The PDK used here is ASAP7 with modified .lib files: the timing, capacitance and power values were changed, while the .lef, .gds and wire RC files are unchanged. All results below are for the modified .lib, and differ from what the original PDK gives.

==> config.mk <==
export PLATFORM = asap7
export DESIGN_NAME = urv_divide_flat
export DESIGN_NICKNAME = d
export VERILOG_FILES = /design/src/rtl/urv_divide_pkg.sv /design/src/rtl/urv_divide_if.sv /design/src/rtl/urv_div_step.sv /design/src/rtl/urv_divide.sv /design/src/flat_wrapper.sv
export SDC_FILE = /design/constraint.sdc
export NUM_CORES = 1
export LEC_CHECK = 0
export BC_NLDM_LIB_FILES = /design/modified/asap7sc7p5t_AO_RVT_FF_nldm_211120.lib /design/modified/asap7sc7p5t_INVBUF_RVT_FF_nldm_220122.lib /design/modified/asap7sc7p5t_OA_RVT_FF_nldm_211120.lib /design/modified/asap7sc7p5t_SIMPLE_RVT_FF_nldm_211120.lib /design/modified/asap7sc7p5t_SEQ_RVT_FF_nldm_220123.lib
export BUFFER_PORTS_ARGS = -buffer_cell BUFx2_ASAP7_75t_R
export CAP_MARGIN = 20
export CORE_AREA = 1 1 23.4 18.1
export CORNER = BC
export CTS_CLUSTER_SIZE = 12
export DETAILED_ROUTE_END_ITERATION = 8
export DIE_AREA = 0 0 24.4 19.1
export GPL_TIMING_DRIVEN = 1
export PLACE_DENSITY = 0.76
export SLEW_MARGIN = 5
export SYNTH_ARGS = -nofsm -noshare
export SYNTH_HDL_FRONTEND = slang
export SYNTH_SLANG_ARGS = --single-unit
==> constraint.sdc <==
# times in ps, capacitances in fF
create_clock -name clk_i -period 320 [get_ports clk_i]
set_input_delay 80 -clock clk_i [delete_from_list [all_inputs] [get_ports clk_i]]
set_output_delay 80 -clock clk_i [all_outputs]
set_load 0.5 [all_outputs]
==> src/rtl/urv_divide_pkg.sv <==
// Shared divider definitions: RV32M divide funct3 codes, FSM state encoding
// and two's-complement helpers.
package urv_divide_pkg;

    localparam logic [2:0] FUN_DIV  = 3'b100;
    localparam logic [2:0] FUN_DIVU = 3'b101;
    localparam logic [2:0] FUN_REM  = 3'b110;
    localparam logic [2:0] FUN_REMU = 3'b111;

    typedef enum logic [2:0] {
        S_IDLE,
        S_SETUP,
        S_ITER,
        S_FIX,
        S_DONE
    } div_state_e;

    function automatic logic [31:0] neg32(input logic [31:0] v);
        return ~v + 32'd1;
    endfunction

    function automatic logic [31:0] abs32(input logic [31:0] v);
        return v[31] ? neg32(v) : v;
    endfunction

endpackage

==> src/rtl/urv_divide_if.sv <==
// Execute-stage divider bus: decoded operands in, stall request and
// writeback result out.
interface urv_divide_if;
    logic        x_stall_i;
    logic        x_kill_i;
    logic        d_valid_i;
    logic [31:0] d_rs1_i;
    logic [31:0] d_rs2_i;
    logic [2:0]  d_fun_i;
    logic        x_stall_req_o;
    logic        w_valid_o;
    logic [31:0] w_rd_o;

    modport slave (
        input  x_stall_i, x_kill_i, d_valid_i, d_rs1_i, d_rs2_i, d_fun_i,
        output x_stall_req_o, w_valid_o, w_rd_o
    );

    modport master (
        output x_stall_i, x_kill_i, d_valid_i, d_rs1_i, d_rs2_i, d_fun_i,
        input  x_stall_req_o, w_valid_o, w_rd_o
    );
endinterface

==> src/rtl/urv_div_step.sv <==
// One restoring-division step: 33-bit trial subtract of the divisor from the
// shifted partial remainder, keeping the difference when it is non-negative.
module urv_div_step (
    input  logic [31:0] rem_i,
    input  logic        msb_i,
    input  logic [31:0] dvs_i,
    output logic [31:0] rem_o,
    output logic        q_o
);
    logic [32:0] part;
    logic [32:0] diff;

    assign part  = {rem_i, msb_i};
    assign diff  = part - {1'b0, dvs_i};
    assign q_o   = ~diff[32];
    // On a failed trial the partial remainder is below the divisor, so bit 32 is zero.
    assign rem_o = q_o ? diff[31:0] : part[31:0];
endmodule

==> src/rtl/urv_divide.sv <==
// Iterative radix-2 restoring divider for DIV/DIVU/REM/REMU.
// Define URV_DIV_EARLY_OUT_EN to finish divide-by-zero and overflow from SETUP.
module urv_divide
    import urv_divide_pkg::*;
(
    input  logic         clk_i,
    input  logic         rst_n_i,
    urv_divide_if.slave  bus
);
    div_state_e  state_q;
    logic [4:0]  cnt_q;
    logic [1:0]  fun_q;
    logic [31:0] dvd_q;
    logic [31:0] dvs_q;
    logic [31:0] rem_q;
    logic        qsign_q;
    logic        rsign_q;
    logic        dz_q;
    logic        sreq_q;
    logic [31:0] rd_q;

    logic [31:0] rem_d;
    logic        qbit_d;
    logic        accept;
    logic [31:0] quo_fix;
    logic [31:0] rem_fix;

    // funct3[2] separates divide codes from multiply codes on the shared decode bus.
    assign accept = bus.d_valid_i & bus.d_fun_i[2] & ~bus.x_stall_i & ~bus.x_kill_i;

    urv_div_step u_step (
        .rem_i (rem_q),
        .msb_i (dvd_q[31]),
        .dvs_i (dvs_q),
        .rem_o (rem_d),
        .q_o   (qbit_d)
    );

    assign quo_fix = (qsign_q & ~dz_q) ? neg32(dvd_q) : dvd_q;
    assign rem_fix = rsign_q ? neg32(rem_q) : rem_q;

    always_ff @(posedge clk_i or negedge rst_n_i) begin
        if (!rst_n_i) begin
            state_q <= S_IDLE;
            cnt_q   <= '0;
            fun_q   <= '0;
            dvd_q   <= '0;
            dvs_q   <= '0;
            rem_q   <= '0;
            qsign_q <= 1'b0;
            rsign_q <= 1'b0;
            dz_q    <= 1'b0;
            sreq_q  <= 1'b0;
            rd_q    <= '0;
        end else if (state_q != S_IDLE && bus.x_kill_i) begin
            state_q <= S_IDLE;
            sreq_q  <= 1'b0;
        end else begin
            case (state_q)
                S_IDLE: if (accept) begin
                    fun_q   <= bus.d_fun_i[1:0];
                    dvd_q   <= bus.d_rs1_i;
                    dvs_q   <= bus.d_rs2_i;
                    sreq_q  <= 1'b1;
                    state_q <= S_SETUP;
                end
                S_SETUP: begin
                    if (!fun_q[0]) begin
                        dvd_q   <= abs32(dvd_q);
                        dvs_q   <= abs32(dvs_q);
                        qsign_q <= dvd_q[31] ^ dvs_q[31];
                        rsign_q <= dvd_q[31];
                    end else begin
                        qsign_q <= 1'b0;
                        rsign_q <= 1'b0;
                    end
                    dz_q    <= (dvs_q == '0);
                    rem_q   <= '0;
                    cnt_q   <= 5'd31;
                    state_q <= S_ITER;
`ifdef URV_DIV_EARLY_OUT_EN
                    if (dvs_q == '0) begin
                        rd_q    <= fun_q[1] ? dvd_q : 32'hFFFF_FFFF;
                        state_q <= S_DONE;
                    end else if (!fun_q[0] && dvd_q == 32'h8000_0000 && dvs_q == 32'hFFFF_FFFF) begin
                        rd_q    <= fun_q[1] ? 32'd0 : 32'h8000_0000;
                        state_q <= S_DONE;
                    end
`endif
                end
                S_ITER: begin
                    // The dividend register shifts out its MSB and collects quotient bits.
                    rem_q <= rem_d;
                    dvd_q <= {dvd_q[30:0], qbit_d};
                    cnt_q <= cnt_q - 5'd1;
                    if (cnt_q == 5'd0) state_q <= S_FIX;
                end
                S_FIX: begin
                    rd_q    <= fun_q[1] ? rem_fix : quo_fix;
                    state_q <= S_DONE;
                end
                S_DONE: if (!bus.x_stall_i) begin
                    sreq_q  <= 1'b0;
                    state_q <= S_IDLE;
                end
                default: state_q <= S_IDLE;
            endcase
        end
    end

    // The strobe is suppressed while writeback is stalled or the op is flushed.
    assign bus.w_valid_o     = (state_q == S_DONE) & ~bus.x_stall_i & ~bus.x_kill_i;
    assign bus.x_stall_req_o = sreq_q;
    assign bus.w_rd_o        = rd_q;
endmodule

==> src/flat_wrapper.sv <==
// flat-port wrapper written by rule: the top's interface ports become plain ports
module urv_divide_flat import urv_divide_pkg::*;
  (clk_i, rst_n_i, bus_x_stall_i, bus_x_kill_i, bus_d_valid_i, bus_d_rs1_i, bus_d_rs2_i, bus_d_fun_i, bus_x_stall_req_o, bus_w_valid_o, bus_w_rd_o);
  urv_divide_if bus_i ();
  input  logic clk_i;
  input  logic rst_n_i;
  input wire logic [$bits(bus_i.x_stall_i)-1:0] bus_x_stall_i;
  input wire logic [$bits(bus_i.x_kill_i)-1:0] bus_x_kill_i;
  input wire logic [$bits(bus_i.d_valid_i)-1:0] bus_d_valid_i;
  input wire logic [$bits(bus_i.d_rs1_i)-1:0] bus_d_rs1_i;
  input wire logic [$bits(bus_i.d_rs2_i)-1:0] bus_d_rs2_i;
  input wire logic [$bits(bus_i.d_fun_i)-1:0] bus_d_fun_i;
  output wire logic [$bits(bus_i.x_stall_req_o)-1:0] bus_x_stall_req_o;
  output wire logic [$bits(bus_i.w_valid_o)-1:0] bus_w_valid_o;
  output wire logic [$bits(bus_i.w_rd_o)-1:0] bus_w_rd_o;
  assign bus_i.x_stall_i = bus_x_stall_i;
  assign bus_i.x_kill_i = bus_x_kill_i;
  assign bus_i.d_valid_i = bus_d_valid_i;
  assign bus_i.d_rs1_i = bus_d_rs1_i;
  assign bus_i.d_rs2_i = bus_d_rs2_i;
  assign bus_i.d_fun_i = bus_d_fun_i;
  assign bus_x_stall_req_o = bus_i.x_stall_req_o;
  assign bus_w_valid_o = bus_i.w_valid_o;
  assign bus_w_rd_o = bus_i.w_rd_o;
  urv_divide u_core (.clk_i(clk_i), .rst_n_i(rst_n_i), .bus(bus_i));
endmodule
==> asap7_excerpts/config.mk <==
# From asap7/config.mk (excerpt)
# The design's config.mk overrides what is set with ?=.
export DONT_USE_CELLS          = *x1p*_ASAP7* *xp*_ASAP7*
export DONT_USE_CELLS          += SDF* ICG*
export PLACE_DENSITY ?= 0.60
export MIN_ROUTING_LAYER       ?= M2
export MIN_CLK_ROUTING_LAYER   ?= M4
export MAX_ROUTING_LAYER       ?= M7
==> asap7_excerpts/tech.lef <==
# From asap7/lef/asap7_tech_1x_201209.lef (excerpt)
LAYER M2
  TYPE ROUTING ;
  DIRECTION HORIZONTAL ;
  WIDTH 0.018 ;
  PITCH 0.045 0.036 ;
END M2
LAYER M3
  TYPE ROUTING ;
  DIRECTION VERTICAL ;
  PITCH 0.036 ;
  WIDTH 0.018 ;
END M3
LAYER M4
  TYPE ROUTING ;
  DIRECTION HORIZONTAL ;
  PITCH 0.048 ;
  WIDTH 0.024 ;
END M4
LAYER M5
  TYPE ROUTING ;
  DIRECTION VERTICAL ;
  PITCH 0.048 ;
  WIDTH 0.024 ;
END M5
LAYER M6
  TYPE ROUTING ;
  DIRECTION HORIZONTAL ;
  PITCH 0.064 ;
  WIDTH 0.032 ;
END M6
LAYER M7
  TYPE ROUTING ;
  DIRECTION VERTICAL ;
  PITCH 0.064 ;
  WIDTH 0.032 ;
  TYPE ROUTING ;
  DIRECTION VERTICAL ;
END M7
# From asap7/lef/asap7sc7p5t_28_R_1x_220121a.lef (excerpt)
SITE asap7sc7p5t
  CLASS CORE ;
  SIZE 0.054 BY 0.270 ;
END asap7sc7p5t
==> asap7_excerpts/setRC.tcl <==
# From asap7/setRC.tcl (excerpt)
# Resistance in kohm and capacitance in fF, per um of wire. Final timing uses extracted values instead.
set_layer_rc -layer M2 -resistance 4.62311E-02 -capacitance 1.84542E-01
set_layer_rc -layer M3 -resistance 3.63251E-02 -capacitance 1.53955E-01
set_layer_rc -layer M4 -resistance 2.03083E-02 -capacitance 1.89434E-01
set_layer_rc -layer M5 -resistance 1.93005E-02 -capacitance 1.71593E-01
set_layer_rc -layer M6 -resistance 1.18619E-02 -capacitance 1.76146E-01
set_layer_rc -layer M7 -resistance 1.25311E-02 -capacitance 1.47030E-01
set_wire_rc -signal -resistance 3.23151E-02 -capacitance 1.73323E-01
set_wire_rc -clock -resistance 5.13971E-02 -capacitance 1.44549E-01
==> asap7_excerpts/modified/cells.lib <==
/* modified .lib (not the original values) */
/* Excerpt of the modified library that the flow read. Cells: for some kinds of gate, the type with
   the most instances after synthesis of the first run. It also covers part of the worst setup path
   after layout of the first run. Delay tables are given for some arcs of that path, cut to the rows
   and columns near its slews and loads. Further tables are examples, with their first few index
   points only. Units and nominal conditions, the same in each file, are given once. Other cells,
   attributes and tables are omitted. */
/* /design/modified/asap7sc7p5t_AO_RVT_FF_nldm_211120.lib (modified) */
library (asap7sc7p5t_AO_RVT_FF_nldm_211120) {
  delay_model : table_lookup;
  capacitive_load_unit (1,ff);
  leakage_power_unit : "1pW";
  time_unit : "1ps";
  voltage_unit : "1V";
  input_threshold_pct_fall : 50;
  input_threshold_pct_rise : 50;
  nom_voltage : 0.77;
  output_threshold_pct_fall : 50;
  output_threshold_pct_rise : 50;
  slew_lower_threshold_pct_fall : 10;
  slew_lower_threshold_pct_rise : 10;
  slew_upper_threshold_pct_fall : 90;
  slew_upper_threshold_pct_rise : 90;
  lu_table_template (delay_template_7x7_x1) {
    variable_1 : input_net_transition;
    variable_2 : total_output_net_capacitance;
  }
  power_lut_template (power_template_7x7_x1) {
    variable_1 : input_transition_time;
    variable_2 : total_output_net_capacitance;
  }
  cell (AO21x1_ASAP7_75t_R) {
    area : 0.08748;
    leakage_power () {
      value : 37.7269;
    }
    pin (Y) {
      direction : output;
      function : "(A1 * A2) + (B)";
      internal_power () {
        related_pin : "B";
        when : "(!A1 * !A2)";
        rise_power (power_template_7x7_x1) {
          index_1 ("5, 10, 20");
          index_2 ("0.72, 1.44");
          values ( \
            "0.154458, 0.161725", \
            "0.147042, 0.153021", \
            "0.142699, 0.148119" \
          );
        }
      }
    }
    pin (A1) {
      direction : input;
      capacitance : 0.663409;
      rise_capacitance : 0.663409;
      fall_capacitance : 0.654409;
    }
    pin (A2) {
      direction : input;
      capacitance : 0.678565;
      rise_capacitance : 0.678565;
      fall_capacitance : 0.678381;
    }
    pin (B) {
      direction : input;
      capacitance : 0.678875;
      rise_capacitance : 0.670695;
      fall_capacitance : 0.678875;
    }
  }
  cell (AO21x2_ASAP7_75t_R) {
    area : 0.10206;
    pin (Y) {
      direction : output;
      function : "(A1 * A2) + (B)";
      timing () {
        related_pin : "A2";
        timing_sense : positive_unate;
        timing_type : combinational;
        cell_rise (delay_template_7x7_x1) {
          index_1 ("5, 10, 20");
          index_2 ("1.44, 2.88");
          values ( \
            "11.0012, 12.8508", \
            "12.1003, 13.9207", \
            "13.9999, 15.8396" \
          );
        }
      }
    }
    pin (A1) {
      direction : input;
      capacitance : 0.663009;
      rise_capacitance : 0.663009;
      fall_capacitance : 0.65581;
    }
    pin (A2) {
      direction : input;
      capacitance : 0.680047;
      rise_capacitance : 0.679966;
      fall_capacitance : 0.680047;
    }
    pin (B) {
      direction : input;
      capacitance : 0.680318;
      rise_capacitance : 0.672619;
      fall_capacitance : 0.680318;
    }
  }
}
/* /design/modified/asap7sc7p5t_INVBUF_RVT_FF_nldm_220122.lib (modified) */
library (asap7sc7p5t_INVBUF_RVT_FF_nldm_211120) {
  lu_table_template (delay_template_7x7_x1) {
    variable_1 : input_net_transition;
    variable_2 : total_output_net_capacitance;
  }
  cell (BUFx2_ASAP7_75t_R) {
    area : 0.0729;
    leakage_power () {
      value : 73.062;
    }
    pin (Y) {
      direction : output;
      function : "A";
      timing () {
        related_pin : "A";
        timing_sense : positive_unate;
        timing_type : combinational;
        cell_rise (delay_template_7x7_x1) {
          index_1 ("5, 10, 20");
          index_2 ("1.44, 2.88");
          values ( \
            "11.9347, 14.0856", \
            "13.3688, 15.5142", \
            "15.9102, 18.0422" \
          );
        }
      }
    }
    pin (A) {
      direction : input;
      capacitance : 0.859793;
      rise_capacitance : 0.859793;
      fall_capacitance : 0.859292;
    }
  }
  cell (INVx1_ASAP7_75t_R) {
    area : 0.04374;
    leakage_power () {
      value : 18.9174;
    }
    pin (Y) {
      direction : output;
      function : "!A";
      timing () {
        related_pin : "A";
        timing_sense : negative_unate;
        timing_type : combinational;
        cell_rise (delay_template_7x7_x1) {
          index_1 ("5, 10, 20");
          index_2 ("0.72, 1.44, 2.88");
          values ( \
            "4.06697, 5.61338, 8.64149", \
            "5.22433, 6.9302, 9.94468", \
            "6.86221, 9.12813, 12.6987" \
          );
        }
      }
    }
    pin (A) {
      direction : input;
      capacitance : 0.936691;
      rise_capacitance : 0.936639;
      fall_capacitance : 0.936691;
    }
  }
}
/* /design/modified/asap7sc7p5t_OA_RVT_FF_nldm_211120.lib (modified) */
library (asap7sc7p5t_OA_RVT_FF_nldm_211120) {
  lu_table_template (delay_template_7x7_x1) {
    variable_1 : input_net_transition;
    variable_2 : total_output_net_capacitance;
  }
  cell (OA21x2_ASAP7_75t_R) {
    area : 0.10206;
    leakage_power () {
      value : 74.5876;
    }
    pin (Y) {
      direction : output;
      function : "(A1 * B) + (A2 * B)";
      timing () {
        related_pin : "A1";
        timing_sense : positive_unate;
        timing_type : combinational;
        cell_rise (delay_template_7x7_x1) {
          index_1 ("5, 10");
          index_2 ("1.44, 2.88");
          values ( \
            "13.8865, 16.1333", \
            "15.184, 17.4314" \
          );
        }
      }
    }
    pin (A1) {
      direction : input;
      capacitance : 0.717294;
      rise_capacitance : 0.707739;
      fall_capacitance : 0.717294;
    }
    pin (A2) {
      direction : input;
      capacitance : 0.752248;
      rise_capacitance : 0.752248;
      fall_capacitance : 0.752168;
    }
    pin (B) {
      direction : input;
      capacitance : 0.738132;
      rise_capacitance : 0.738132;
      fall_capacitance : 0.729932;
    }
  }
}
/* /design/modified/asap7sc7p5t_SIMPLE_RVT_FF_nldm_211120.lib (modified) */
library (asap7sc7p5t_SIMPLE_RVT_FF_nldm_250407) {
  lu_table_template (delay_template_7x7) {
    variable_1 : input_net_transition;
    variable_2 : total_output_net_capacitance;
  }
  power_lut_template (power_template_7x7) {
    variable_1 : input_transition_time;
    variable_2 : total_output_net_capacitance;
  }
  cell (AND2x2_ASAP7_75t_R) {
    area : 0.08748;
    cell_leakage_power : 87.7339;
    leakage_power () {
      value : 87.7339;
    }
    pin (Y) {
      direction : output;
      function : "(A * B)";
    }
    pin (A) {
      direction : input;
      capacitance : 0.582493;
      rise_capacitance : 0.582493;
      fall_capacitance : 0.570863;
    }
    pin (B) {
      direction : input;
      capacitance : 0.594321;
      rise_capacitance : 0.593423;
      fall_capacitance : 0.594321;
    }
  }
  cell (AND3x1_ASAP7_75t_R) {
    area : 0.08748;
    pin (Y) {
      direction : output;
      function : "(A * B * C)";
      timing () {
        related_pin : "C";
        timing_sense : positive_unate;
        timing_type : combinational;
        cell_rise (delay_template_7x7) {
          index_1 ("10, 20, 40");
          index_2 ("0.72, 1.44, 2.88");
          values ( \
            "15.4895, 17.7517, 21.6272", \
            "16.5323, 18.8021, 22.688", \
            "18.0348, 20.3681, 24.3201" \
          );
        }
      }
    }
    pin (A) {
      direction : input;
      capacitance : 0.672922;
      rise_capacitance : 0.671995;
      fall_capacitance : 0.672922;
    }
    pin (B) {
      direction : input;
      capacitance : 0.63082;
      rise_capacitance : 0.63082;
      fall_capacitance : 0.619314;
    }
    pin (C) {
      direction : input;
      capacitance : 0.66478;
      rise_capacitance : 0.66478;
      fall_capacitance : 0.652482;
    }
  }
  cell (AND3x2_ASAP7_75t_R) {
    area : 0.10206;
    pin (Y) {
      direction : output;
      function : "(A * B * C)";
      timing () {
        related_pin : "A";
        timing_sense : positive_unate;
        timing_type : combinational;
        cell_rise (delay_template_7x7) {
          index_1 ("10, 20, 40");
          index_2 ("2.88, 5.76");
          values ( \
            "20.8906, 25.1158", \
            "23.2951, 27.5128", \
            "27.1926, 31.4944" \
          );
        }
      }
    }
    pin (A) {
      direction : input;
      capacitance : 0.67375;
      rise_capacitance : 0.672863;
      fall_capacitance : 0.67375;
    }
    pin (B) {
      direction : input;
      capacitance : 0.630705;
      rise_capacitance : 0.630705;
      fall_capacitance : 0.619391;
    }
    pin (C) {
      direction : input;
      capacitance : 0.664884;
      rise_capacitance : 0.664884;
      fall_capacitance : 0.652686;
    }
  }
  cell (AND3x4_ASAP7_75t_R) {
    area : 0.20412;
    pin (Y) {
      direction : output;
      function : "(A * B * C)";
      timing () {
        related_pin : "C";
        timing_sense : positive_unate;
        timing_type : combinational;
        cell_rise (delay_template_7x7) {
          index_1 ("10, 20");
          index_2 ("2.88, 5.76, 11.52");
          values ( \
            "18.8424, 21.4122, 25.6724", \
            "20.0754, 22.6424, 26.9007" \
          );
        }
      }
    }
    pin (A) {
      direction : input;
      capacitance : 1.11782;
      rise_capacitance : 1.11573;
      fall_capacitance : 1.11782;
    }
    pin (B) {
      direction : input;
      capacitance : 1.07193;
      rise_capacitance : 1.07193;
      fall_capacitance : 1.03868;
    }
    pin (C) {
      direction : input;
      capacitance : 1.10848;
      rise_capacitance : 1.10848;
      fall_capacitance : 1.07408;
    }
  }
  cell (AND4x1_ASAP7_75t_R) {
    area : 0.10206;
    pin (Y) {
      direction : output;
      function : "(A * B * C * D)";
      timing () {
        related_pin : "B";
        timing_sense : positive_unate;
        timing_type : combinational;
        cell_rise (delay_template_7x7) {
          index_1 ("20, 40, 80");
          index_2 ("1.44, 2.88, 5.76");
          values ( \
            "22.704, 26.9081, 34.2079", \
            "25.4751, 29.7695, 37.214", \
            "29.569, 33.9046, 41.3538" \
          );
        }
      }
    }
    pin (A) {
      direction : input;
      capacitance : 0.677318;
      rise_capacitance : 0.67608;
      fall_capacitance : 0.677318;
    }
    pin (B) {
      direction : input;
      capacitance : 0.632275;
      rise_capacitance : 0.632275;
      fall_capacitance : 0.621415;
    }
    pin (C) {
      direction : input;
      capacitance : 0.630474;
      rise_capacitance : 0.630474;
      fall_capacitance : 0.618651;
    }
    pin (D) {
      direction : input;
      capacitance : 0.648958;
      rise_capacitance : 0.648958;
      fall_capacitance : 0.636383;
    }
  }
  cell (AND5x2_ASAP7_75t_R) {
    area : 0.2916;
    pin (Y) {
      direction : output;
      function : "(A * B * C * D * E)";
      timing () {
        related_pin : "E";
        timing_sense : positive_unate;
        timing_type : combinational;
        cell_rise (delay_template_7x7) {
          index_1 ("10, 20, 40");
          index_2 ("5.76, 11.52");
          values ( \
            "31.9443, 39.8528", \
            "33.0166, 40.9248", \
            "34.5498, 42.4728" \
          );
        }
      }
    }
    pin (A) {
      direction : input;
      capacitance : 1.11923;
      rise_capacitance : 1.11578;
      fall_capacitance : 1.11923;
    }
    pin (B) {
      direction : input;
      capacitance : 1.06976;
      rise_capacitance : 1.06976;
      fall_capacitance : 1.03782;
    }
    pin (C) {
      direction : input;
      capacitance : 1.1025;
      rise_capacitance : 1.1025;
      fall_capacitance : 1.07028;
    }
    pin (D) {
      direction : input;
      capacitance : 1.0682;
      rise_capacitance : 1.0682;
      fall_capacitance : 1.03232;
    }
    pin (E) {
      direction : input;
      capacitance : 1.05613;
      rise_capacitance : 1.05613;
      fall_capacitance : 1.02021;
    }
  }
  cell (MAJx2_ASAP7_75t_R) {
    area : 0.13122;
    cell_leakage_power : 121.792;
    leakage_power () {
      value : 121.792;
    }
    pin (Y) {
      direction : output;
      function : "(A * B) + (A * C) + (B * C)";
      timing () {
        related_pin : "A";
        timing_sense : positive_unate;
        timing_type : combinational;
        cell_rise (delay_template_7x7) {
          index_1 ("5, 10, 20");
          index_2 ("1.44, 2.88, 5.76");
          values ( \
            "14.2339, 16.4361, 20.2034", \
            "15.471, 17.6698, 21.4279", \
            "17.9182, 20.1104, 23.8598" \
          );
        }
      }
    }
    pin (A) {
      direction : input;
      capacitance : 0.970331;
      rise_capacitance : 0.970331;
      fall_capacitance : 0.969881;
    }
    pin (B) {
      direction : input;
      capacitance : 1.83853;
      rise_capacitance : 1.82229;
      fall_capacitance : 1.83853;
    }
    pin (C) {
      direction : input;
      capacitance : 1.58328;
      rise_capacitance : 1.57953;
      fall_capacitance : 1.58328;
    }
  }
  cell (NAND2x1_ASAP7_75t_R) {
    area : 0.08748;
    cell_leakage_power : 44.5439;
    leakage_power () {
      value : 44.5439;
    }
    pin (Y) {
      direction : output;
      function : "(!A) + (!B)";
      timing () {
        related_pin : "A";
        timing_sense : negative_unate;
        timing_type : combinational;
        cell_rise (delay_template_7x7) {
          index_1 ("5, 10, 20");
          index_2 ("0.72, 1.44");
          values ( \
            "5.42846, 6.83004", \
            "6.57579, 7.98574", \
            "8.60601, 10.2836" \
          );
        }
      }
    }
    pin (A) {
      direction : input;
      capacitance : 1.3703;
      rise_capacitance : 1.3703;
      fall_capacitance : 1.32754;
    }
    pin (B) {
      direction : input;
      capacitance : 1.3723;
      rise_capacitance : 1.37025;
      fall_capacitance : 1.3723;
    }
  }
  cell (NOR2x1_ASAP7_75t_R) {
    area : 0.08748;
    cell_leakage_power : 28.4412;
    leakage_power () {
      value : 28.4412;
    }
    pin (Y) {
      direction : output;
      function : "(!A * !B)";
      timing () {
        related_pin : "A";
        timing_sense : negative_unate;
        timing_type : combinational;
        cell_rise (delay_template_7x7) {
          index_1 ("5, 10, 20");
          index_2 ("0.72, 1.44");
          values ( \
            "6.17799, 7.89804", \
            "7.28769, 9.06264", \
            "8.71734, 10.8336" \
          );
        }
      }
    }
    pin (A) {
      direction : input;
      capacitance : 1.34001;
      rise_capacitance : 1.29488;
      fall_capacitance : 1.34001;
    }
    pin (B) {
      direction : input;
      capacitance : 1.35815;
      rise_capacitance : 1.35815;
      fall_capacitance : 1.35574;
    }
  }
  cell (OR3x1_ASAP7_75t_R) {
    area : 0.08748;
    cell_leakage_power : 61.1576;
    leakage_power () {
      value : 61.1576;
    }
    pin (Y) {
      direction : output;
      function : "(A) + (B) + (C)";
      timing () {
        related_pin : "A";
        timing_sense : positive_unate;
        timing_type : combinational;
        cell_rise (delay_template_7x7) {
          index_1 ("5, 10, 20");
          index_2 ("0.72, 1.44, 2.88");
          values ( \
            "6.49059, 7.84297, 10.3778", \
            "7.40493, 8.75901, 11.2987", \
            "8.65384, 10.0274, 12.6019" \
          );
        }
      }
    }
    pin (A) {
      direction : input;
      capacitance : 0.692917;
      rise_capacitance : 0.692917;
      fall_capacitance : 0.691615;
    }
    pin (B) {
      direction : input;
      capacitance : 0.649978;
      rise_capacitance : 0.637548;
      fall_capacitance : 0.649978;
    }
    pin (C) {
      direction : input;
      capacitance : 0.685044;
      rise_capacitance : 0.671153;
      fall_capacitance : 0.685044;
    }
  }
  cell (TIEHIx1_ASAP7_75t_R) {
    area : 0.04374;
    cell_leakage_power : 0.683228;
    leakage_power () {
      value : 0.683228;
    }
    pin (H) {
      direction : output;
      function : "1";
    }
  }
  cell (XNOR2x2_ASAP7_75t_R) {
    area : 0.16038;
    cell_leakage_power : 149.734;
    leakage_power () {
      value : 149.734;
    }
    pin (Y) {
      direction : output;
      function : "(A * B) + (!A * !B)";
      timing () {
        related_pin : "A";
        timing_sense : non_unate;
        timing_type : combinational;
        cell_rise (delay_template_7x7) {
          index_1 ("5, 10");
          index_2 ("1.44, 2.88");
          values ( \
            "16.7956, 18.6322", \
            "17.7315, 19.5724" \
          );
        }
      }
      internal_power () {
        related_pin : "B";
        rise_power (power_template_7x7) {
          index_1 ("5, 10");
          index_2 ("1.44, 2.88");
          values ( \
            "1.75533, 1.78303", \
            "1.73856, 1.7646" \
          );
        }
      }
    }
    pin (A) {
      direction : input;
      capacitance : 1.37444;
      rise_capacitance : 1.3663;
      fall_capacitance : 1.37444;
    }
    pin (B) {
      direction : input;
      capacitance : 1.28821;
      rise_capacitance : 1.28821;
      fall_capacitance : 1.16614;
    }
  }
}
/* /design/modified/asap7sc7p5t_SEQ_RVT_FF_nldm_220123.lib (modified) */
library (asap7sc7p5t_SEQ_RVT_FF_nldm_220123) {
  lu_table_template (delay_template_7x7) {
    variable_1 : input_net_transition;
    variable_2 : total_output_net_capacitance;
  }
  power_lut_template (passive_power_template_7x1) {
    variable_1 : input_transition_time;
  }
  cell (DFFASRHQNx1_ASAP7_75t_R) {
    area : 0.37908;
    leakage_power () {
      value : 101.056;
    }
    pin (QN) {
      direction : output;
      function : "IQN";
      timing () {
        related_pin : "CLK";
        timing_sense : non_unate;
        timing_type : rising_edge;
        cell_rise (delay_template_7x7) {
          index_1 ("10, 20");
          index_2 ("1.44, 2.88, 5.76, 11.52");
          values ( \
            "33.6008, 38.2667, 46.0075, 59.2075", \
            "35.7674, 40.4329, 48.1761, 61.3711" \
          );
        }
      }
    }
    pin (CLK) {
      direction : input;
      capacitance : 0.583656;
      rise_capacitance : 0.583656;
      fall_capacitance : 0.583431;
      internal_power () {
        when : "(!D * !RESETN * !SETN * !QN)";
        rise_power (passive_power_template_7x1) {
          index_1 ("5, 10");
          values ( \
            "0.56196, 0.553829" \
          );
        }
      }
    }
    pin (D) {
      direction : input;
      capacitance : 0.723178;
      rise_capacitance : 0.723178;
      fall_capacitance : 0.719793;
    }
    pin (RESETN) {
      direction : input;
      capacitance : 0.931374;
      rise_capacitance : 0.931374;
      fall_capacitance : 0.928351;
    }
    pin (SETN) {
      direction : input;
      capacitance : 1.35077;
      rise_capacitance : 1.34805;
      fall_capacitance : 1.35077;
    }
    ff (IQN,IQNN) {
      clear : "!SETN";
      clocked_on : "CLK";
      next_state : "!D";
      preset : "!RESETN";
    }
  }
}
The following results are with the modified .lib, not the original.
-- Word level (Yosys, flattened, before mapping)
Cells that the tools add are included.
- multiply operators: 0
- shift-type cells: 0
- eq/ne operators: 11
- order comparisons: 0
- bitwise gates (word level): 15
- div/mod/pow operators: 0
- muxes and demuxes: 25
- add/subtract/negate cells: 5
- reduce and logical (&&, ||, !) cells: 19
- operators with widths (cell ; number):
    32-bit two-way mux ; 10
    32-bit case mux with 2 select lines ; 2
    32-bit by 1-bit adder with 32-bit output (second input constant) ; 3
    32-bit inverter ; 3
    32-bit case mux with 3 select lines ; 1
    33-bit by 32-bit subtractor with 33-bit output ; 1
    32-bit zero test ; 1
    3-bit case mux with 5 select lines ; 1
    3-bit two-way mux ; 4
    5-bit case mux with 2 select lines ; 1
    5-bit AND reduction ; 2
    3-bit AND reduction ; 3
    3-bit nonzero test ; 3
    4-bit AND reduction ; 2
    1-bit AND ; 6
    3-bit by 2-bit == test with 1-bit output (second input constant) ; 2
    2-bit by 1-bit != test with 1-bit output (second input constant) ; 3
    3-bit by 1-bit != test with 1-bit output (second input constant) ; 2
    2-bit AND reduction ; 3
    5-bit zero test ; 1
    1-bit two-way mux ; 5
    1-bit inverter ; 5
    5-bit by 1-bit subtractor with 5-bit output (second input constant) ; 1
    2-bit nonzero test ; 2
    8 further kinds ; 8
- ROM bits: 0
- latch bits: 0
- memories: 0
- input bits: 72
- output and inout port bits: 34
- bits in writable memories: 0
- logic and storage cells: 88
- flip-flop bits (word level): 142

-- Logic depth before layout (Yosys ltp)
Gate-level depths: netlist of the first run.
- depth after elaboration: 6
- mapped depth: 14
- mapped depth without buffers: 13

-- By module
A second synthesis of the first run with hierarchy kept.
- cell total of the unflattened synthesis: 1518
- area total of the unflattened synthesis: 193.972 µm²
- modules (own cells, without submodules) (module ; area an instance (µm²) ; cells an instance ; times used ; seq. area each (µm²)):
    urv_divide ; 144.167 ; 1069 ; 1 ; 53.829
    urv_div_step ; 49.805 ; 449 ; 1 ; 0.000

-- Worst setup path before layout of the first run
OpenSTA, ideal clock, no wires.
- path kind: register -> register
- from: register u_core.dvs_q[0]
- to: register u_core.rem_q[14]
- setup time: 11.8 ps
- cell stages (with the launch flop): 15
- data required time: 308.2 ps
- path buffers: 2
- setup slack: 22.0 ps
- arrival: 286.2 ps
- period minus slack after synthesis: 298.0 ps
- cell sequence: DFFASRHQNx1 INVx1 NAND2x1 FAx1 INVx1 MAJx2 MAJx2 AOI21x1 OA21x2 OA21x2 XNOR2x2 BUFx2 BUFx2 NAND3x1 AO32x1
- longest elaborated chain between the ends: 3
- RTL lines (what ; line ; source):
    start: declaration ; urv_divide.sv:14 ; logic [31:0] dvs_q;
    start signal: assignment ; urv_divide.sv:63 ; dvs_q <= bus.d_rs2_i;
    start signal: assignment ; urv_divide.sv:70 ; dvs_q <= abs32(dvs_q);
    33-bit by 32-bit subtractor with 33-bit output ; urv_div_step.sv:14 ; assign diff = part - {1'b0, dvs_i};
    32-bit two-way mux ; urv_div_step.sv:17 ; assign rem_o = q_o ? diff[31:0] : part[31:0];
    32-bit case mux with 2 select lines ; urv_divide.sv:59 ; case (state_q)
    end signal: assignment ; urv_divide.sv:93 ; rem_q <= rem_d;
    end: declaration ; urv_divide.sv:15 ; logic [31:0] rem_q;
Every way passes these cells.
A chain may end at the register's enable or synchronous reset.

-- Worst setup path in the final report of the first run
- from: register u_core.dvs_q[0]
- to: register u_core.dz_q
- longest elaborated chain between the ends: 1
- RTL lines (what ; line ; source):
    32-bit zero test ; urv_divide.sv:77 ; dz_q <= (dvs_q == '0);
    end signal: assignment ; urv_divide.sv:77 ;
    end: declaration ; urv_divide.sv:18 ; logic dz_q;
Every way passes these cells.

-- Cells and area after synthesis of the first run, for the excerpt's cell types
- cells by type (cell ; number ; area (µm²)):
    INVx1 ; 177 ; 7.742
    AO21x1 ; 157 ; 13.734
    DFFASRHQNx1 ; 142 ; 53.829
    XNOR2x2 ; 123 ; 19.727
    AND2x2 ; 102 ; 8.923
    AND3x1 ; 83 ; 7.261
    BUFx2 ; 72 ; 5.249
    OA21x2 ; 64 ; 6.532
    NAND2x1 ; 62 ; 5.424
    OR3x1 ; 29 ; 2.537
    NOR2x1 ; 27 ; 2.362
    AND4x1 ; 23 ; 2.347
    MAJx2 ; 11 ; 1.443
    AND5x2 ; 4 ; 1.166
    AND3x2 ; 3 ; 0.306
    AND3x4 ; 2 ; 0.408
    AO21x2 ; 1 ; 0.102
    TIEHIx1 ; 1 ; 0.044
    types not in the excerpt (25) ; 305 ; 39.833
    all cells ; 1388 ; 178.970

-- Cell delays on the worst setup path of the routed design of the first run
Loads are pin plus wire capacitance. Wire resistance can move a delay away from a plain table lookup.
- path kind: register -> register
- launch clock arrival: 65.8 ps
- arc by arc (cell ; timing arc ; transitions ; wire delay to the input (ps) ; slew at the input (ps) ; output load (fF) ; arc delay (ps) ; arrival at the output (ps)):
    DFFASRHQNx1 ; CLK -> QN ; rise -> rise ; 0.0 ; 10.8 ; 4.80 ; 43.5 ; 109.3
    AND3x2 ; A -> Y ; rise -> rise ; 0.2 ; 32.0 ; 4.83 ; 28.1 ; 137.7
    AND5x2 ; E -> Y ; rise -> rise ; 0.9 ; 19.3 ; 7.12 ; 34.4 ; 172.9
    AND4x1 ; B -> Y ; rise -> rise ; 1.2 ; 26.9 ; 3.45 ; 29.0 ; 203.1
    AND4x2 ; C -> Y ; rise -> rise ; 0.7 ; 23.9 ; 4.73 ; 30.5 ; 234.4
    AND5x2 ; E -> Y ; rise -> rise ; 0.6 ; 20.6 ; 4.12 ; 30.7 ; 265.7
    AND3x4 ; C -> Y ; rise -> rise ; 0.2 ; 18.0 ; 7.04 ; 22.8 ; 288.7
    AND3x4 ; C -> Y ; rise -> rise ; 1.8 ; 16.9 ; 4.91 ; 21.3 ; 311.8
    AND3x1 ; C -> Y ; rise -> rise ; 0.6 ; 13.2 ; 2.41 ; 20.6 ; 333.0
    AND3x1 ; C -> Y ; rise -> rise ; 0.2 ; 17.4 ; 0.81 ; 16.5 ; 349.7
    AO21x2 ; A2 -> Y ; rise -> rise ; 0.1 ; 9.1 ; 0.90 ; 11.2 ; 361.0
- arrival: 361.1 ps
- data required time: 370.9 ps
- setup slack: 9.8 ps

The following results are with the modified .lib, not the original.
==> results of run 1 <==
[registers in the layout (all words and copies together) (netlist names)]
signal and flops:
u_core.bus.w_rd_o 32, u_core.bus.x_stall_req_o 1, u_core.cnt_q 5, u_core.dvd_q 32, u_core.dvs_q 32, u_core.dz_q 1
u_core.fun_q 2, u_core.qsign_q 1, u_core.rem_q 32, u_core.rsign_q 1, u_core.state_q 3
[worst paths after layout]
path,start,end,slack (ps)
worst max-delay path,u_core.dvs_q[0],u_core.dz_q,10
worst min-delay path,rst_n_i,u_core.dvs_q[4],23
worst max register to register,u_core.dvs_q[0],u_core.dz_q,10
worst min register to register,u_core.bus.w_rd_o[31],u_core.bus.w_rd_o[31],32
max in group asynchronous,rst_n_i,u_core.dvd_q[20],206
min in group clk_i,bus_d_rs2_i[14],u_core.dvs_q[14],28
[final cells by class]
cell class                 count  area (um2)
clock inverter                10       0.700
sequential                   142        53.8
multi-input combinational    994         112
clock buffer                  22        6.65
inverter                     177        7.74
tie                          142        6.21
tap                          126        3.67
timing repair buffer         142        11.1
fill                        1997         178
[critical path: cells and delay by family (launching register included)]
kind / cells / cell delay [ps]
flops: 1 / 43
compound gates: 1 / 11
simple gates: 9 / 234
[metal layers]
| metal | part of all wire | global-route usage | vias to the layer above | wire length, um |
|---|---|---|---|---|
| M7 | 0 | 0 | - | 0 |
| M6 | 0 | 0 | 0 | 0 |
| M5 | 0.021 | 0.0223 | 0 | 95 |
| M4 | 0.12 | 0.0278 | 123 | 537 |
| M3 | 0.49 | 0.224 | 1108 | 2160 |
| M2 | 0.37 | 0.283 | 8174 | 1630 |
| M1 | - | - | 5302 | - |
[metrics by stage]
stage / setup slack [ps] / cells / hold slack (ps) / total power (uW)
2_1_floorplan: 22.0 / 1529 / 29.9 / 4980
3_3_place_gp: 14.2 / 1721 / 31.0 / 5350
3_5_place_dp: 10.8 / 1721 / 31.2 / 5380
4_1_cts: 4.81 / 1753 / 21.4 / 6560
5_1_grt: 3.61 / 1755 / 21.8 / 6740
6_report: 9.83 / 1755 / 23.2 / 6590
[power by group through the flow]
stage / clock, uW / sequential, uW / combinational (uW)
after CTS: 1190 / 1980 / 3390
after detailed placement: 0 / 2000 / 3380
after floorplan: 0 / 1900 / 3080
after global placement: 0 / 1990 / 3360
after global routing: 1220 / 2000 / 3520
final: 1190 / 1980 / 3430
[cell families (layout without fill, tap and decap cells)]
group | Yosys count | in the layout | synth area share
xor gates and xnor gates | 126 | 126 | 0.113
other | 1 | 142 | 0.000244
AOI/OAI and AO/OA | 485 | 485 | 0.307
DFF | 142 | 142 | 0.301
adders and majority gates | 12 | 12 | 0.00921
and+or+nand+nor | 371 | 371 | 0.196
buffers and inverters | 251 | 351 | 0.0736
[placed cells by master, fill, tap and decap left out, types with 6 or more instances in the layout]
cell type,netlist,routed
AND2x2,102,102
AND3x1,83,83
AND4x1,23,23
AND5x1,7,7
AO21x1,157,157
AO221x1,41,41
AO222x2,10,10
AO22x1,56,56
AO32x1,57,57
AOI21x1,24,24
AOI22x1,6,6
BUFx16f,0,16
BUFx2,72,104
BUFx3,2,34
DFFASRHQNx1,142,142
INVx1,177,177
MAJx2,11,11
NAND2x1,62,62
NAND3x1,13,13
NOR2x1,27,27
OA211x2,39,39
OA21x2,64,64
OAI21x1,16,16
OR2x2,9,9
OR3x1,29,29
OR4x1,6,6
TIEHIx1,1,142
XNOR2x2,123,123
==> impl_metrics.xml, run 1 <==
<?xml version="1.0" encoding="UTF-8"?>
<metrics>
  <group name="status">
    <metric name="run_status" unit="">complete, no violations</metric>
  </group>
  <group name="sta">
    <metric name="fmax" unit="GHz">3.22</metric>
    <metric name="finalHoldViolCount" unit="">0</metric>
    <metric name="worst_slew_pin_slew" unit="ps">165</metric>
    <metric name="maxSlewHeadroom" unit="">0.485</metric>
    <metric name="fin_crit" unit="ps">310</metric>
    <metric name="report.final.setup_viol" unit="">0</metric>
    <metric name="fin_worst_skew" unit="ps">8.12</metric>
    <metric name="timing.setup.tns" unit="ps">0</metric>
    <metric name="final_max_slew_viol_count" unit="">0</metric>
    <metric name="grt_setup_unrepaired" unit="">false</metric>
    <metric name="fin_crit_sh" unit="">0.969</metric>
  </group>
  <group name="setup_path">
    <metric name="crit_path_cell_trace" unit="">AND3x2 -&gt; AND5x2 -&gt; AND4x1 -&gt; AND4x2 -&gt; AND5x2 -&gt; AND3x4 -&gt; AND3x4 -&gt; AND3x1 -&gt; AND3x1 -&gt; AO21x2</metric>
    <metric name="critical_path.slowest_cell" unit="">DFFASRHQNx1</metric>
    <metric name="timing.critical_path.required" unit="ps">371</metric>
    <metric name="worstSetupEndpointType" unit="">flip-flop</metric>
    <metric name="slowest_delay" unit="ps">43</metric>
    <metric name="path_max_fanout" unit="">8</metric>
    <metric name="r2r.worst_path.cells" unit="">10</metric>
    <metric name="worstPathArrival" unit="ps">361</metric>
    <metric name="critPathKind" unit="">flip-flop to flip-flop</metric>
    <metric name="critPathLaunchType" unit="">flip-flop</metric>
  </group>
  <group name="floorplanning">
    <metric name="core-area" unit="um2">380</metric>
    <metric name="design.die.area" unit="um2">466</metric>
    <metric name="io_pins" unit="">106</metric>
    <metric name="row_count" unit="">63</metric>
    <metric name="initial_utilization" unit="">0.471</metric>
    <metric name="fp.dieW" unit="um">24.4</metric>
    <metric name="floorplan.die.height" unit="um">19.1</metric>
  </group>
  <group name="job">
    <metric name="timing.max_cap.violations" unit="">0</metric>
  </group>
  <group name="detailed_routing">
    <metric name="num_vias" unit="">14707</metric>
    <metric name="drt-total-wl" unit="um">4420</metric>
    <metric name="detailed_route_vias_per_instance" unit="">8.38</metric>
    <metric name="ant_nets" unit="">0</metric>
    <metric name="wire_per_inst" unit="um">2.52</metric>
    <metric name="drc" unit="">0</metric>
    <metric name="drt_pass1_iterations" unit="">4</metric>
    <metric name="drt-initial-drc-count" unit="">517</metric>
  </group>
  <group name="placed_design">
    <metric name="gp_congestion" unit="">0.589</metric>
    <metric name="portBuffers" unit="">105</metric>
    <metric name="post_dp_hpwl" unit="um">3340</metric>
    <metric name="postPlaceCellArea" unit="um2">194</metric>
  </group>
  <group name="logic_synthesis">
    <metric name="yosysTopAreaCell" unit="">DFFASRHQNx1</metric>
    <metric name="synth_flop_cell" unit="">DFFASRHQNx1</metric>
    <metric name="ys_async_sr_fraction" unit="">1.00</metric>
    <metric name="yosys_warnings" unit="">1</metric>
    <metric name="syn-cell-area" unit="um2">179</metric>
    <metric name="postSynthRegisterBits" unit="">142</metric>
    <metric name="synth.lib_cells_used.distinct" unit="">43</metric>
    <metric name="syn_avg_cell_area" unit="um2">0.129</metric>
    <metric name="yosysSeqAreaShare" unit="">0.301</metric>
    <metric name="yosys-top-cells-area" unit="">DFFASRHQNx1 (30%), XNOR2x2 (11%), AO21x1 (7.7%)</metric>
    <metric name="synth.top_cell.area_share" unit="">0.301</metric>
    <metric name="yosysMostFrequentCell" unit="">INVx1</metric>
    <metric name="synthesis.instances" unit="">1388</metric>
    <metric name="synth.top_cells.by_count" unit="">INVx1 (177), AO21x1 (157), DFFASRHQNx1 (142)</metric>
  </group>
  <group name="clock_tree">
    <metric name="cts_repair_resize_count" unit="">0</metric>
    <metric name="worst_setup_hold_path_clk_slew" unit="ps">11</metric>
    <metric name="ctsHtreeMaxLevel" unit="">4</metric>
    <metric name="clockRootBuffer" unit="">BUFx8</metric>
    <metric name="tritoncts" unit="">built</metric>
    <metric name="clkLatencyLatePin" unit="ps">68</metric>
    <metric name="hold_buf_cts" unit="">0</metric>
    <metric name="cts_bufs_inserted" unit="">17</metric>
    <metric name="post_cts.repair.setup_buffers" unit="">0</metric>
    <metric name="cts_sinks" unit="">142</metric>
    <metric name="clockBufferDepth" unit="">2</metric>
  </group>
  <group name="power">
    <metric name="worst_ir_drop_vdd" unit="uV">8770</metric>
    <metric name="cell_leakage_power" unit="uW">0.0885</metric>
    <metric name="pwr_density_cell" unit="nW/um2">32700</metric>
    <metric name="power_share_of_the_combinational_group" unit="">0.520</metric>
    <metric name="sw_frac" unit="">0.349</metric>
    <metric name="sequential_group_share_of_total_power" unit="">0.300</metric>
    <metric name="p_int" unit="uW">4290</metric>
    <metric name="p_switching" unit="uW">2300</metric>
    <metric name="clock_power_share" unit="">0.180</metric>
  </group>
  <group name="finish">
    <metric name="layout-drive-gt1-share" unit="">0.341</metric>
    <metric name="final_nets" unit="">1689</metric>
    <metric name="layout.core_utilization" unit="">0.531</metric>
    <metric name="finish.instance_area" unit="um2">202</metric>
    <metric name="layout-area-overhead-vs-synth" unit="%">12.8</metric>
    <metric name="antennaDiodeCount" unit="">0</metric>
  </group>
  <group name="global_route">
    <metric name="grt_max_degree" unit="">50</metric>
    <metric name="first_pass_grt_wire_length" unit="um">6800</metric>
    <metric name="overflow" unit="">0</metric>
    <metric name="vias_in_the_first_global_route" unit="">12886</metric>
    <metric name="grt_usage" unit="">0.114</metric>
  </group>
  <group name="min_path">
    <metric name="hold_class" unit="">input pin to asynchronous set/reset pin</metric>
  </group>
</metrics>
Note: power is estimated with default switching activity, not from simulation.
==> run 2, diff against run 1 <==
--- a/config.mk
+++ b/config.mk
@@ -8,14 +8,16 @@
 export BC_NLDM_LIB_FILES = /design/modified/asap7sc7p5t_AO_RVT_FF_nldm_211120.lib /design/modified/asap7sc7p5t_INVBUF_RVT_FF_nldm_220122.lib /design/modified/asap7sc7p5t_OA_RVT_FF_nldm_211120.lib /design/modified/asap7sc7p5t_SIMPLE_RVT_FF_nldm_211120.lib /design/modified/asap7sc7p5t_SEQ_RVT_FF_nldm_220123.lib
 export BUFFER_PORTS_ARGS = -buffer_cell BUFx2_ASAP7_75t_R
 export CAP_MARGIN = 20
-export CORE_AREA = 1 1 23.4 18.1
+export CORE_AREA = 1 1 24.4 18.8
 export CORNER = BC
 export CTS_CLUSTER_SIZE = 12
 export DETAILED_ROUTE_END_ITERATION = 8
-export DIE_AREA = 0 0 24.4 19.1
+export DIE_AREA = 0 0 25.4 19.8
 export GPL_TIMING_DRIVEN = 1
 export PLACE_DENSITY = 0.76
 export SLEW_MARGIN = 5
 export SYNTH_ARGS = -nofsm -noshare
 export SYNTH_HDL_FRONTEND = slang
+export SYNTH_HIERARCHICAL = 1
+export SYNTH_MINIMUM_KEEP_SIZE = 0
 export SYNTH_SLANG_ARGS = --single-unit
The following results are with the modified .lib, not the original.
==> impl_metrics.xml, run 2 <==
<?xml version="1.0" encoding="UTF-8"?>
<metrics>
  <group name="sta">
    <metric name="layout_setup_ws" unit="ps">10.9</metric>
    <metric name="finalHoldViolCount" unit="">0</metric>
    <metric name="final_max_slew_viol_count" unit="">0</metric>
    <metric name="fin_worst_skew" unit="ps">17.1</metric>
    <metric name="fmax" unit="GHz">3.24</metric>
    <metric name="fin_worst_hold_slack" unit="ps">24.5</metric>
    <metric name="grt_setup_unrepaired" unit="">false</metric>
    <metric name="worst_slew_pin_slew" unit="ps">181</metric>
    <metric name="maxSlewHeadroom" unit="">0.433</metric>
    <metric name="fin_crit" unit="ps">309</metric>
    <metric name="timing.setup.tns" unit="ps">0</metric>
    <metric name="report.final.setup_viol" unit="">0</metric>
    <metric name="fin_crit_sh" unit="">0.966</metric>
  </group>
  <group name="finish">
    <metric name="layout-drive-gt1-share" unit="">0.327</metric>
    <metric name="layout.core_utilization" unit="">0.526</metric>
    <metric name="regArea" unit="um2">53.8</metric>
    <metric name="fillers" unit="">2084</metric>
    <metric name="layout-area-overhead-vs-synth" unit="%">11.1</metric>
    <metric name="layout_common_cells" unit="">INVx1 (209), DFFASRHQNx1 (142), TIEHIx1 (142)</metric>
    <metric name="final_nets" unit="">1812</metric>
    <metric name="antennaDiodeCount" unit="">0</metric>
    <metric name="final_common_cell" unit="">INVx1</metric>
    <metric name="multiInputGateArea" unit="um2">125</metric>
    <metric name="final-instance-count-excl-fill" unit="">1879</metric>
  </group>
  <group name="setup_path">
    <metric name="crit_path_cell_trace" unit="">INVx1 -&gt; INVx1 -&gt; AND2x2 -&gt; FAx1 -&gt; MAJx2 -&gt; OA211x2 -&gt; OR3x1 -&gt; AO21x1 -&gt; AND4x2 -&gt; OAI21x1 -&gt; OA211x2 -&gt; XOR2x2 -&gt; AO32x1</metric>
    <metric name="r2r.worst_path.cells" unit="">13</metric>
    <metric name="critical_path.slowest_cell" unit="">OA211x2</metric>
    <metric name="r2r_slack" unit="ps">11</metric>
    <metric name="worst_setup_path_endpoint" unit="">u_core/rem_q[9]</metric>
    <metric name="critPathLaunchType" unit="">flip-flop</metric>
    <metric name="slowest_delay" unit="ps">36</metric>
    <metric name="worstSetupEndpointType" unit="">flip-flop</metric>
    <metric name="r2r-start" unit="">u_core/dvd_q[31]</metric>
    <metric name="timing.critical_path.required" unit="ps">369</metric>
    <metric name="path_max_fanout" unit="">11</metric>
    <metric name="r2r-end" unit="">u_core/rem_q[9]</metric>
    <metric name="worstPathArrival" unit="ps">358</metric>
    <metric name="startpoint" unit="">u_core/dvd_q[31]</metric>
    <metric name="critPathKind" unit="">flip-flop to flip-flop</metric>
  </group>
  <group name="detailed_routing">
    <metric name="drt-initial-drc-count" unit="">506</metric>
    <metric name="detailed_route_vias_per_instance" unit="">8.63</metric>
    <metric name="drt_pass1_iterations" unit="">4</metric>
    <metric name="num_vias" unit="">16214</metric>
    <metric name="drc" unit="">0</metric>
    <metric name="wire_per_inst" unit="um">2.64</metric>
    <metric name="drt-total-wl" unit="um">4970</metric>
    <metric name="ant_nets" unit="">0</metric>
  </group>
  <group name="global_route">
    <metric name="vias_in_the_first_global_route" unit="">14134</metric>
    <metric name="grt_max_degree" unit="">44</metric>
    <metric name="grt_usage" unit="">0.118</metric>
    <metric name="first_pass_grt_wire_length" unit="um">7560</metric>
    <metric name="overflow" unit="">0</metric>
  </group>
  <group name="placed_design">
    <metric name="portBuffers" unit="">105</metric>
    <metric name="place_inst" unit="">1849</metric>
    <metric name="dpl_ws" unit="ps">19.9</metric>
    <metric name="gp_congestion" unit="">0.591</metric>
    <metric name="post_dp_hpwl" unit="um">3870</metric>
  </group>
  <group name="logic_synthesis">
    <metric name="synth.top_cell.area_share" unit="">0.278</metric>
    <metric name="yosysMostFrequentCell" unit="">INVx1</metric>
    <metric name="postSynthRegisterBits" unit="">142</metric>
    <metric name="syn-cell-area" unit="um2">194</metric>
    <metric name="yosysSeqAreaShare" unit="">0.278</metric>
    <metric name="yosys-top-cells-area" unit="">DFFASRHQNx1 (28%), XNOR2x2 (9.7%), AO21x1 (6.3%)</metric>
    <metric name="synth_flop_cell" unit="">DFFASRHQNx1</metric>
    <metric name="synth.top_cells.by_count" unit="">INVx1 (209), DFFASRHQNx1 (142), AO21x1 (140)</metric>
    <metric name="synthesis.instances" unit="">1518</metric>
    <metric name="yosys_warnings" unit="">34</metric>
    <metric name="syn_avg_cell_area" unit="um2">0.128</metric>
    <metric name="post_synth_and_or_nand_nor_area_fraction" unit="">0.227</metric>
    <metric name="synth_compound_area_frac" unit="">0.285</metric>
    <metric name="yosysTopAreaCell" unit="">DFFASRHQNx1</metric>
    <metric name="synth_adder_area_share" unit="">0.0153</metric>
    <metric name="dominant_combinational_cell_family_by_area_after_synthesis" unit="">compound AO/OA/AOI/OAI gates</metric>
    <metric name="post_synth_xor_area_fraction" unit="">0.116</metric>
    <metric name="ys_async_sr_fraction" unit="">1.00</metric>
    <metric name="synth.lib_cells_used.distinct" unit="">53</metric>
  </group>
  <group name="clock_tree">
    <metric name="worst_setup_hold_path_clk_slew" unit="ps">10</metric>
    <metric name="cts_repair_resize_count" unit="">0</metric>
    <metric name="post_cts.repair.setup_buffers" unit="">0</metric>
    <metric name="clockBufferDepth" unit="">2</metric>
    <metric name="tritoncts" unit="">built</metric>
    <metric name="clockRootBuffer" unit="">BUFx8</metric>
    <metric name="hold_buf_cts" unit="">0</metric>
    <metric name="cts_bufs_inserted" unit="">17</metric>
    <metric name="cts_sinks" unit="">142</metric>
    <metric name="clkLatencyLatePin" unit="ps">76</metric>
    <metric name="ctsHtreeMaxLevel" unit="">4</metric>
  </group>
  <group name="floorplanning">
    <metric name="fp.dieW" unit="um">25.4</metric>
    <metric name="core-area" unit="um2">409</metric>
    <metric name="initial_utilization" unit="">0.474</metric>
    <metric name="io_pins" unit="">106</metric>
    <metric name="row_count" unit="">65</metric>
    <metric name="floorplan.die.height" unit="um">19.8</metric>
    <metric name="design.die.area" unit="um2">503</metric>
  </group>
  <group name="job">
    <metric name="timing.max_cap.violations" unit="">0</metric>
  </group>
  <group name="power">
    <metric name="worst_ir_drop_vdd" unit="uV">13200</metric>
    <metric name="cell_leakage_power" unit="uW">0.0929</metric>
    <metric name="pwr_density_cell" unit="nW/um2">46800</metric>
  </group>
  <group name="min_path">
    <metric name="hold_class" unit="">input pin to flip-flop</metric>
  </group>
  <group name="status">
    <metric name="run_status" unit="">complete, no violations</metric>
  </group>
</metrics>
-- run 2: changes by cell type after synthesis, sizes merged, moves of 20 or more --
cell,delta
AO22,-33
AND4,+26
INV,+33
OA222,+23
OR3,+20
-- run 2: cell type report --
type	instances	area share
sequential	142	0.250
clock inverter	3	0.000880
tie	142	0.0288
timing repair buffer	138	0.0506
clock buffer	26	0.0309
tap	130	0.0176
multi-input combinational	1088	0.579
inverter	210	0.0427
-- run 2: per-stage QoR --
stage / total power, uW / instance area [um2]
2_1_floorplan: 8250 / 200
3_3_place_gp: 8830 / 208
3_5_place_dp: 8890 / 208
4_1_cts: 10000 / 215
5_1_grt: 10300 / 215
6_report: 10100 / 215
-- run 2: how the worst min path moves through the flow --
| stage | from | end | cells past startpoint |
|---|---|---|---|
| 3_3_place_gp | u_core/bus.w_rd_o[23] | u_core/bus.w_rd_o[23] | 1 |
| 2_1_floorplan | u_core/bus.w_rd_o[19] | u_core/bus.w_rd_o[19] | 1 |
| 6_report | bus_d_fun_i[0] | u_core/fun_q[0] | 2 |
| 5_1_grt | bus_d_fun_i[0] | u_core/fun_q[0] | 2 |
| 4_1_cts | bus_d_fun_i[0] | u_core/fun_q[0] | 2 |
| 3_5_place_dp | u_core/bus.w_rd_o[23] | u_core/bus.w_rd_o[23] | 1 |
-- run 2: metal layers --
layer | global-route usage | vias up | wire [um]
M7 | 0 | - | 0
M6 | 0 | 0 | 0
M5 | 0.0194 | 0 | 94
M4 | 0.0315 | 112 | 729
M3 | 0.229 | 1435 | 2350
M2 | 0.297 | 8897 | 1790
M1 | - | 5770 | -
-- run 2: power by group --
part | internal, uW | switching, uW
combinational | 3820 | 2920
sequential | 1760 | 439
clock | 765 | 375
total | 6340 | 3740
-- run 2: worst max-delay path: cells and delay by family (launching register included) --
kind | cells | cell delay, ps
flops | 1 | 36
compound gates | 5 | 107
simple gates | 3 | 60
fa+ha+maj | 2 | 44
xor+xnor | 1 | 19
buf+inv | 2 | 19
-- run 2: logic make-up (layout without fill, tap and decap cells) --
logic type                 after synthesis  after routing
buffers and inverters                  287            377
and+or+nand+nor                        464            464
other                                    1            142
adders and majority gates               22             22
xor gates and xnor gates               139            139
DFF                                    142            142
AOI/OAI and AO/OA                      463            463
==> run 3, diff against run 2 <==
--- a/config.mk
+++ b/config.mk
@@ -8,13 +8,13 @@
 export BC_NLDM_LIB_FILES = /design/modified/asap7sc7p5t_AO_RVT_FF_nldm_211120.lib /design/modified/asap7sc7p5t_INVBUF_RVT_FF_nldm_220122.lib /design/modified/asap7sc7p5t_OA_RVT_FF_nldm_211120.lib /design/modified/asap7sc7p5t_SIMPLE_RVT_FF_nldm_211120.lib /design/modified/asap7sc7p5t_SEQ_RVT_FF_nldm_220123.lib
 export BUFFER_PORTS_ARGS = -buffer_cell BUFx2_ASAP7_75t_R
 export CAP_MARGIN = 20
-export CORE_AREA = 1 1 24.4 18.8
+export CORE_AREA = 1 1 27.2 20.9
 export CORNER = BC
 export CTS_CLUSTER_SIZE = 12
 export DETAILED_ROUTE_END_ITERATION = 8
-export DIE_AREA = 0 0 25.4 19.8
+export DIE_AREA = 0 0 28.2 21.9
 export GPL_TIMING_DRIVEN = 1
-export PLACE_DENSITY = 0.76
+export PLACE_DENSITY = 0.65
 export SLEW_MARGIN = 5
 export SYNTH_ARGS = -nofsm -noshare
 export SYNTH_HDL_FRONTEND = slang
The following results are with the modified .lib, not the original.
==> impl_metrics.xml, run 3 (same netlist as run 2, synthesis figures left out) <==
<?xml version="1.0" encoding="UTF-8"?>
<metrics>
  <group name="status">
    <metric name="run_status" unit="">complete, no violations</metric>
  </group>
  <group name="detailed_routing">
    <metric name="drt-initial-drc-count" unit="">525</metric>
    <metric name="drt_pass1_iterations" unit="">6</metric>
    <metric name="wl_m4" unit="um">689</metric>
    <metric name="top_layer_used" unit="">M5</metric>
    <metric name="wire_per_inst" unit="um">2.72</metric>
    <metric name="drt-total-wl" unit="um">5270</metric>
    <metric name="ant_nets" unit="">0</metric>
    <metric name="m3RoutedLength" unit="um">2440</metric>
    <metric name="num_vias" unit="">16428</metric>
    <metric name="route.layer.m2.wl" unit="um">2070</metric>
    <metric name="detailed_route_vias_per_instance" unit="">8.48</metric>
    <metric name="drc" unit="">0</metric>
  </group>
  <group name="floorplanning">
    <metric name="floorplan.die.height" unit="um">21.9</metric>
    <metric name="core-area" unit="um2">515</metric>
    <metric name="initial_utilization" unit="">0.377</metric>
    <metric name="row_count" unit="">73</metric>
    <metric name="fp.dieW" unit="um">28.2</metric>
    <metric name="design.die.area" unit="um2">618</metric>
    <metric name="io_pins" unit="">106</metric>
  </group>
  <group name="setup_path">
    <metric name="r2r-end" unit="">u_core/rem_q[26]</metric>
    <metric name="critical_path.slowest_cell" unit="">DFFASRHQNx1</metric>
    <metric name="timing.critical_path.required" unit="ps">366</metric>
    <metric name="path_max_fanout" unit="">11</metric>
    <metric name="r2r.worst_path.cells" unit="">11</metric>
    <metric name="critPathLaunchType" unit="">flip-flop</metric>
    <metric name="r2r_slack" unit="ps">7</metric>
    <metric name="worstPathArrival" unit="ps">359</metric>
    <metric name="worstSetupEndpointType" unit="">flip-flop</metric>
    <metric name="slowest_delay" unit="ps">45</metric>
    <metric name="r2r-start" unit="">u_core/rem_q[3]</metric>
    <metric name="crit_path_cell_trace" unit="">INVx1 -&gt; XNOR2x2 -&gt; AND4x1 -&gt; OA211x2 -&gt; OR3x1 -&gt; AO21x1 -&gt; AND4x2 -&gt; OR3x1 -&gt; OA211x2 -&gt; XNOR2x2 -&gt; AO32x1</metric>
    <metric name="critPathKind" unit="">flip-flop to flip-flop</metric>
  </group>
  <group name="sta">
    <metric name="fin_crit" unit="ps">313</metric>
    <metric name="grt_setup_unrepaired" unit="">false</metric>
    <metric name="maxSlewHeadroom" unit="">0.363</metric>
    <metric name="report.final.setup_viol" unit="">0</metric>
    <metric name="worst_slew_pin_slew" unit="ps">204</metric>
    <metric name="fin_worst_hold_slack" unit="ps">13.9</metric>
    <metric name="fin_crit_sh" unit="">0.979</metric>
    <metric name="finalHoldViolCount" unit="">0</metric>
    <metric name="fin_worst_skew" unit="ps">26.3</metric>
    <metric name="fmax" unit="GHz">3.19</metric>
    <metric name="final_max_slew_viol_count" unit="">0</metric>
    <metric name="timing.setup.tns" unit="ps">0</metric>
  </group>
  <group name="finish">
    <metric name="layout-drive-gt1-share" unit="">0.329</metric>
    <metric name="final_nets" unit="">1816</metric>
    <metric name="fillers" unit="">2582</metric>
    <metric name="layout-area-overhead-vs-synth" unit="%">12.2</metric>
    <metric name="finish.instance_area" unit="um2">218</metric>
    <metric name="multiInputGateArea" unit="um2">125</metric>
    <metric name="antennaDiodeCount" unit="">0</metric>
    <metric name="final-instance-count-excl-fill" unit="">1938</metric>
    <metric name="final_common_cell" unit="">INVx1</metric>
    <metric name="layout_common_cells" unit="">INVx1 (209), DFFASRHQNx1 (142), TIEHIx1 (142)</metric>
    <metric name="regArea" unit="um2">53.8</metric>
  </group>
  <group name="placed_design">
    <metric name="post_dp_hpwl" unit="um">4130</metric>
    <metric name="place_inst" unit="">1901</metric>
    <metric name="gp_congestion" unit="">0.613</metric>
    <metric name="postPlaceCellArea" unit="um2">210</metric>
    <metric name="portBuffers" unit="">105</metric>
  </group>
  <group name="power">
    <metric name="worst_ir_drop_vdd" unit="uV">14800</metric>
    <metric name="cell_leakage_power" unit="uW">0.0933</metric>
    <metric name="design_power_total" unit="uW">10200</metric>
    <metric name="pwr_density_cell" unit="nW/um2">46700</metric>
  </group>
  <group name="global_route">
    <metric name="grt_usage" unit="">0.100</metric>
    <metric name="overflow" unit="">0</metric>
    <metric name="first_pass_grt_wire_length" unit="um">7900</metric>
    <metric name="grt_max_degree" unit="">51</metric>
    <metric name="vias_in_the_first_global_route" unit="">14051</metric>
  </group>
  <group name="clock_tree">
    <metric name="cts_sinks" unit="">142</metric>
    <metric name="cts_bufs_inserted" unit="">17</metric>
    <metric name="clockRootBuffer" unit="">BUFx8</metric>
    <metric name="hold_buf_cts" unit="">0</metric>
    <metric name="post_cts.repair.setup_buffers" unit="">0</metric>
    <metric name="tritoncts" unit="">built</metric>
    <metric name="clockBufferDepth" unit="">2</metric>
    <metric name="ctsHtreeMaxLevel" unit="">4</metric>
    <metric name="clkLatencyLatePin" unit="ps">81</metric>
    <metric name="worst_setup_hold_path_clk_slew" unit="ps">11</metric>
    <metric name="cts_repair_resize_count" unit="">0</metric>
  </group>
  <group name="min_path">
    <metric name="timing.hold.worst.start" unit="">bus_d_fun_i[0]</metric>
    <metric name="timing.hold.worst_path_depth" unit="">2</metric>
    <metric name="whs_endpoint" unit="">u_core/fun_q[0]</metric>
    <metric name="hold_class" unit="">input pin to flip-flop</metric>
  </group>
  <group name="job">
    <metric name="timing.max_cap.violations" unit="">0</metric>
  </group>
</metrics>
==> run 3: worst max path at each step <==
stage                     start               end  cells after the start  slack, ps
3_5_place_dp   u_core/dvd_q[31]  u_core/rem_q[30]                     13         21
2_1_floorplan  u_core/dvd_q[31]   u_core/rem_q[9]                     14          2
5_1_grt        u_core/dvd_q[31]  u_core/rem_q[26]                     13          2
4_1_cts        u_core/dvd_q[31]  u_core/rem_q[30]                     13          8
6_report        u_core/rem_q[3]  u_core/rem_q[26]                     11          7
3_3_place_gp   u_core/dvd_q[31]  u_core/rem_q[30]                     13         21
==> run 3: layer usage <==
layer  GRT usage  vias up
M1             -     5790
M2         0.259     9192
M3         0.188     1347
M4        0.0294       99
M5        0.0143        0
M6             0        0
M7             0        -
==> run 3: area by class of cell <==
class | instances | share of cell area
tie cells | 142 | 0.0285
flip-flops and latches | 142 | 0.247
clock inverters | 7 | 0.00214
repair buffers | 140 | 0.0506
clock buffers | 24 | 0.0305
inverters | 210 | 0.0423
multi-input cells | 1090 | 0.574
well taps | 183 | 0.0245
==> run 3: worst max-delay path, delay by kind of cell (launching register included) <==
kind / cells / cell delay [ps]
compound gates: 4 / 87
simple gates: 4 / 79
flops: 1 / 45
xor+xnor: 2 / 42
buf+inv: 1 / 24
==> run 3: per-stage QoR <==
step | util | setup slack [ps]
floorplan | - | 2.39
global placement | 0.407 | 21.4
detailed placement | 0.407 | 20.8
CTS | 0.421 | 7.64
global route | 0.423 | 1.65
finish | 0.423 | 6.76
==> run 3: where the power goes <==
part	leakage, uW	switching, uW	internal, uW
Clock	0.00573	389	783
Sequential	0.00844	448	1760
Combinational	0.0791	2970	3820
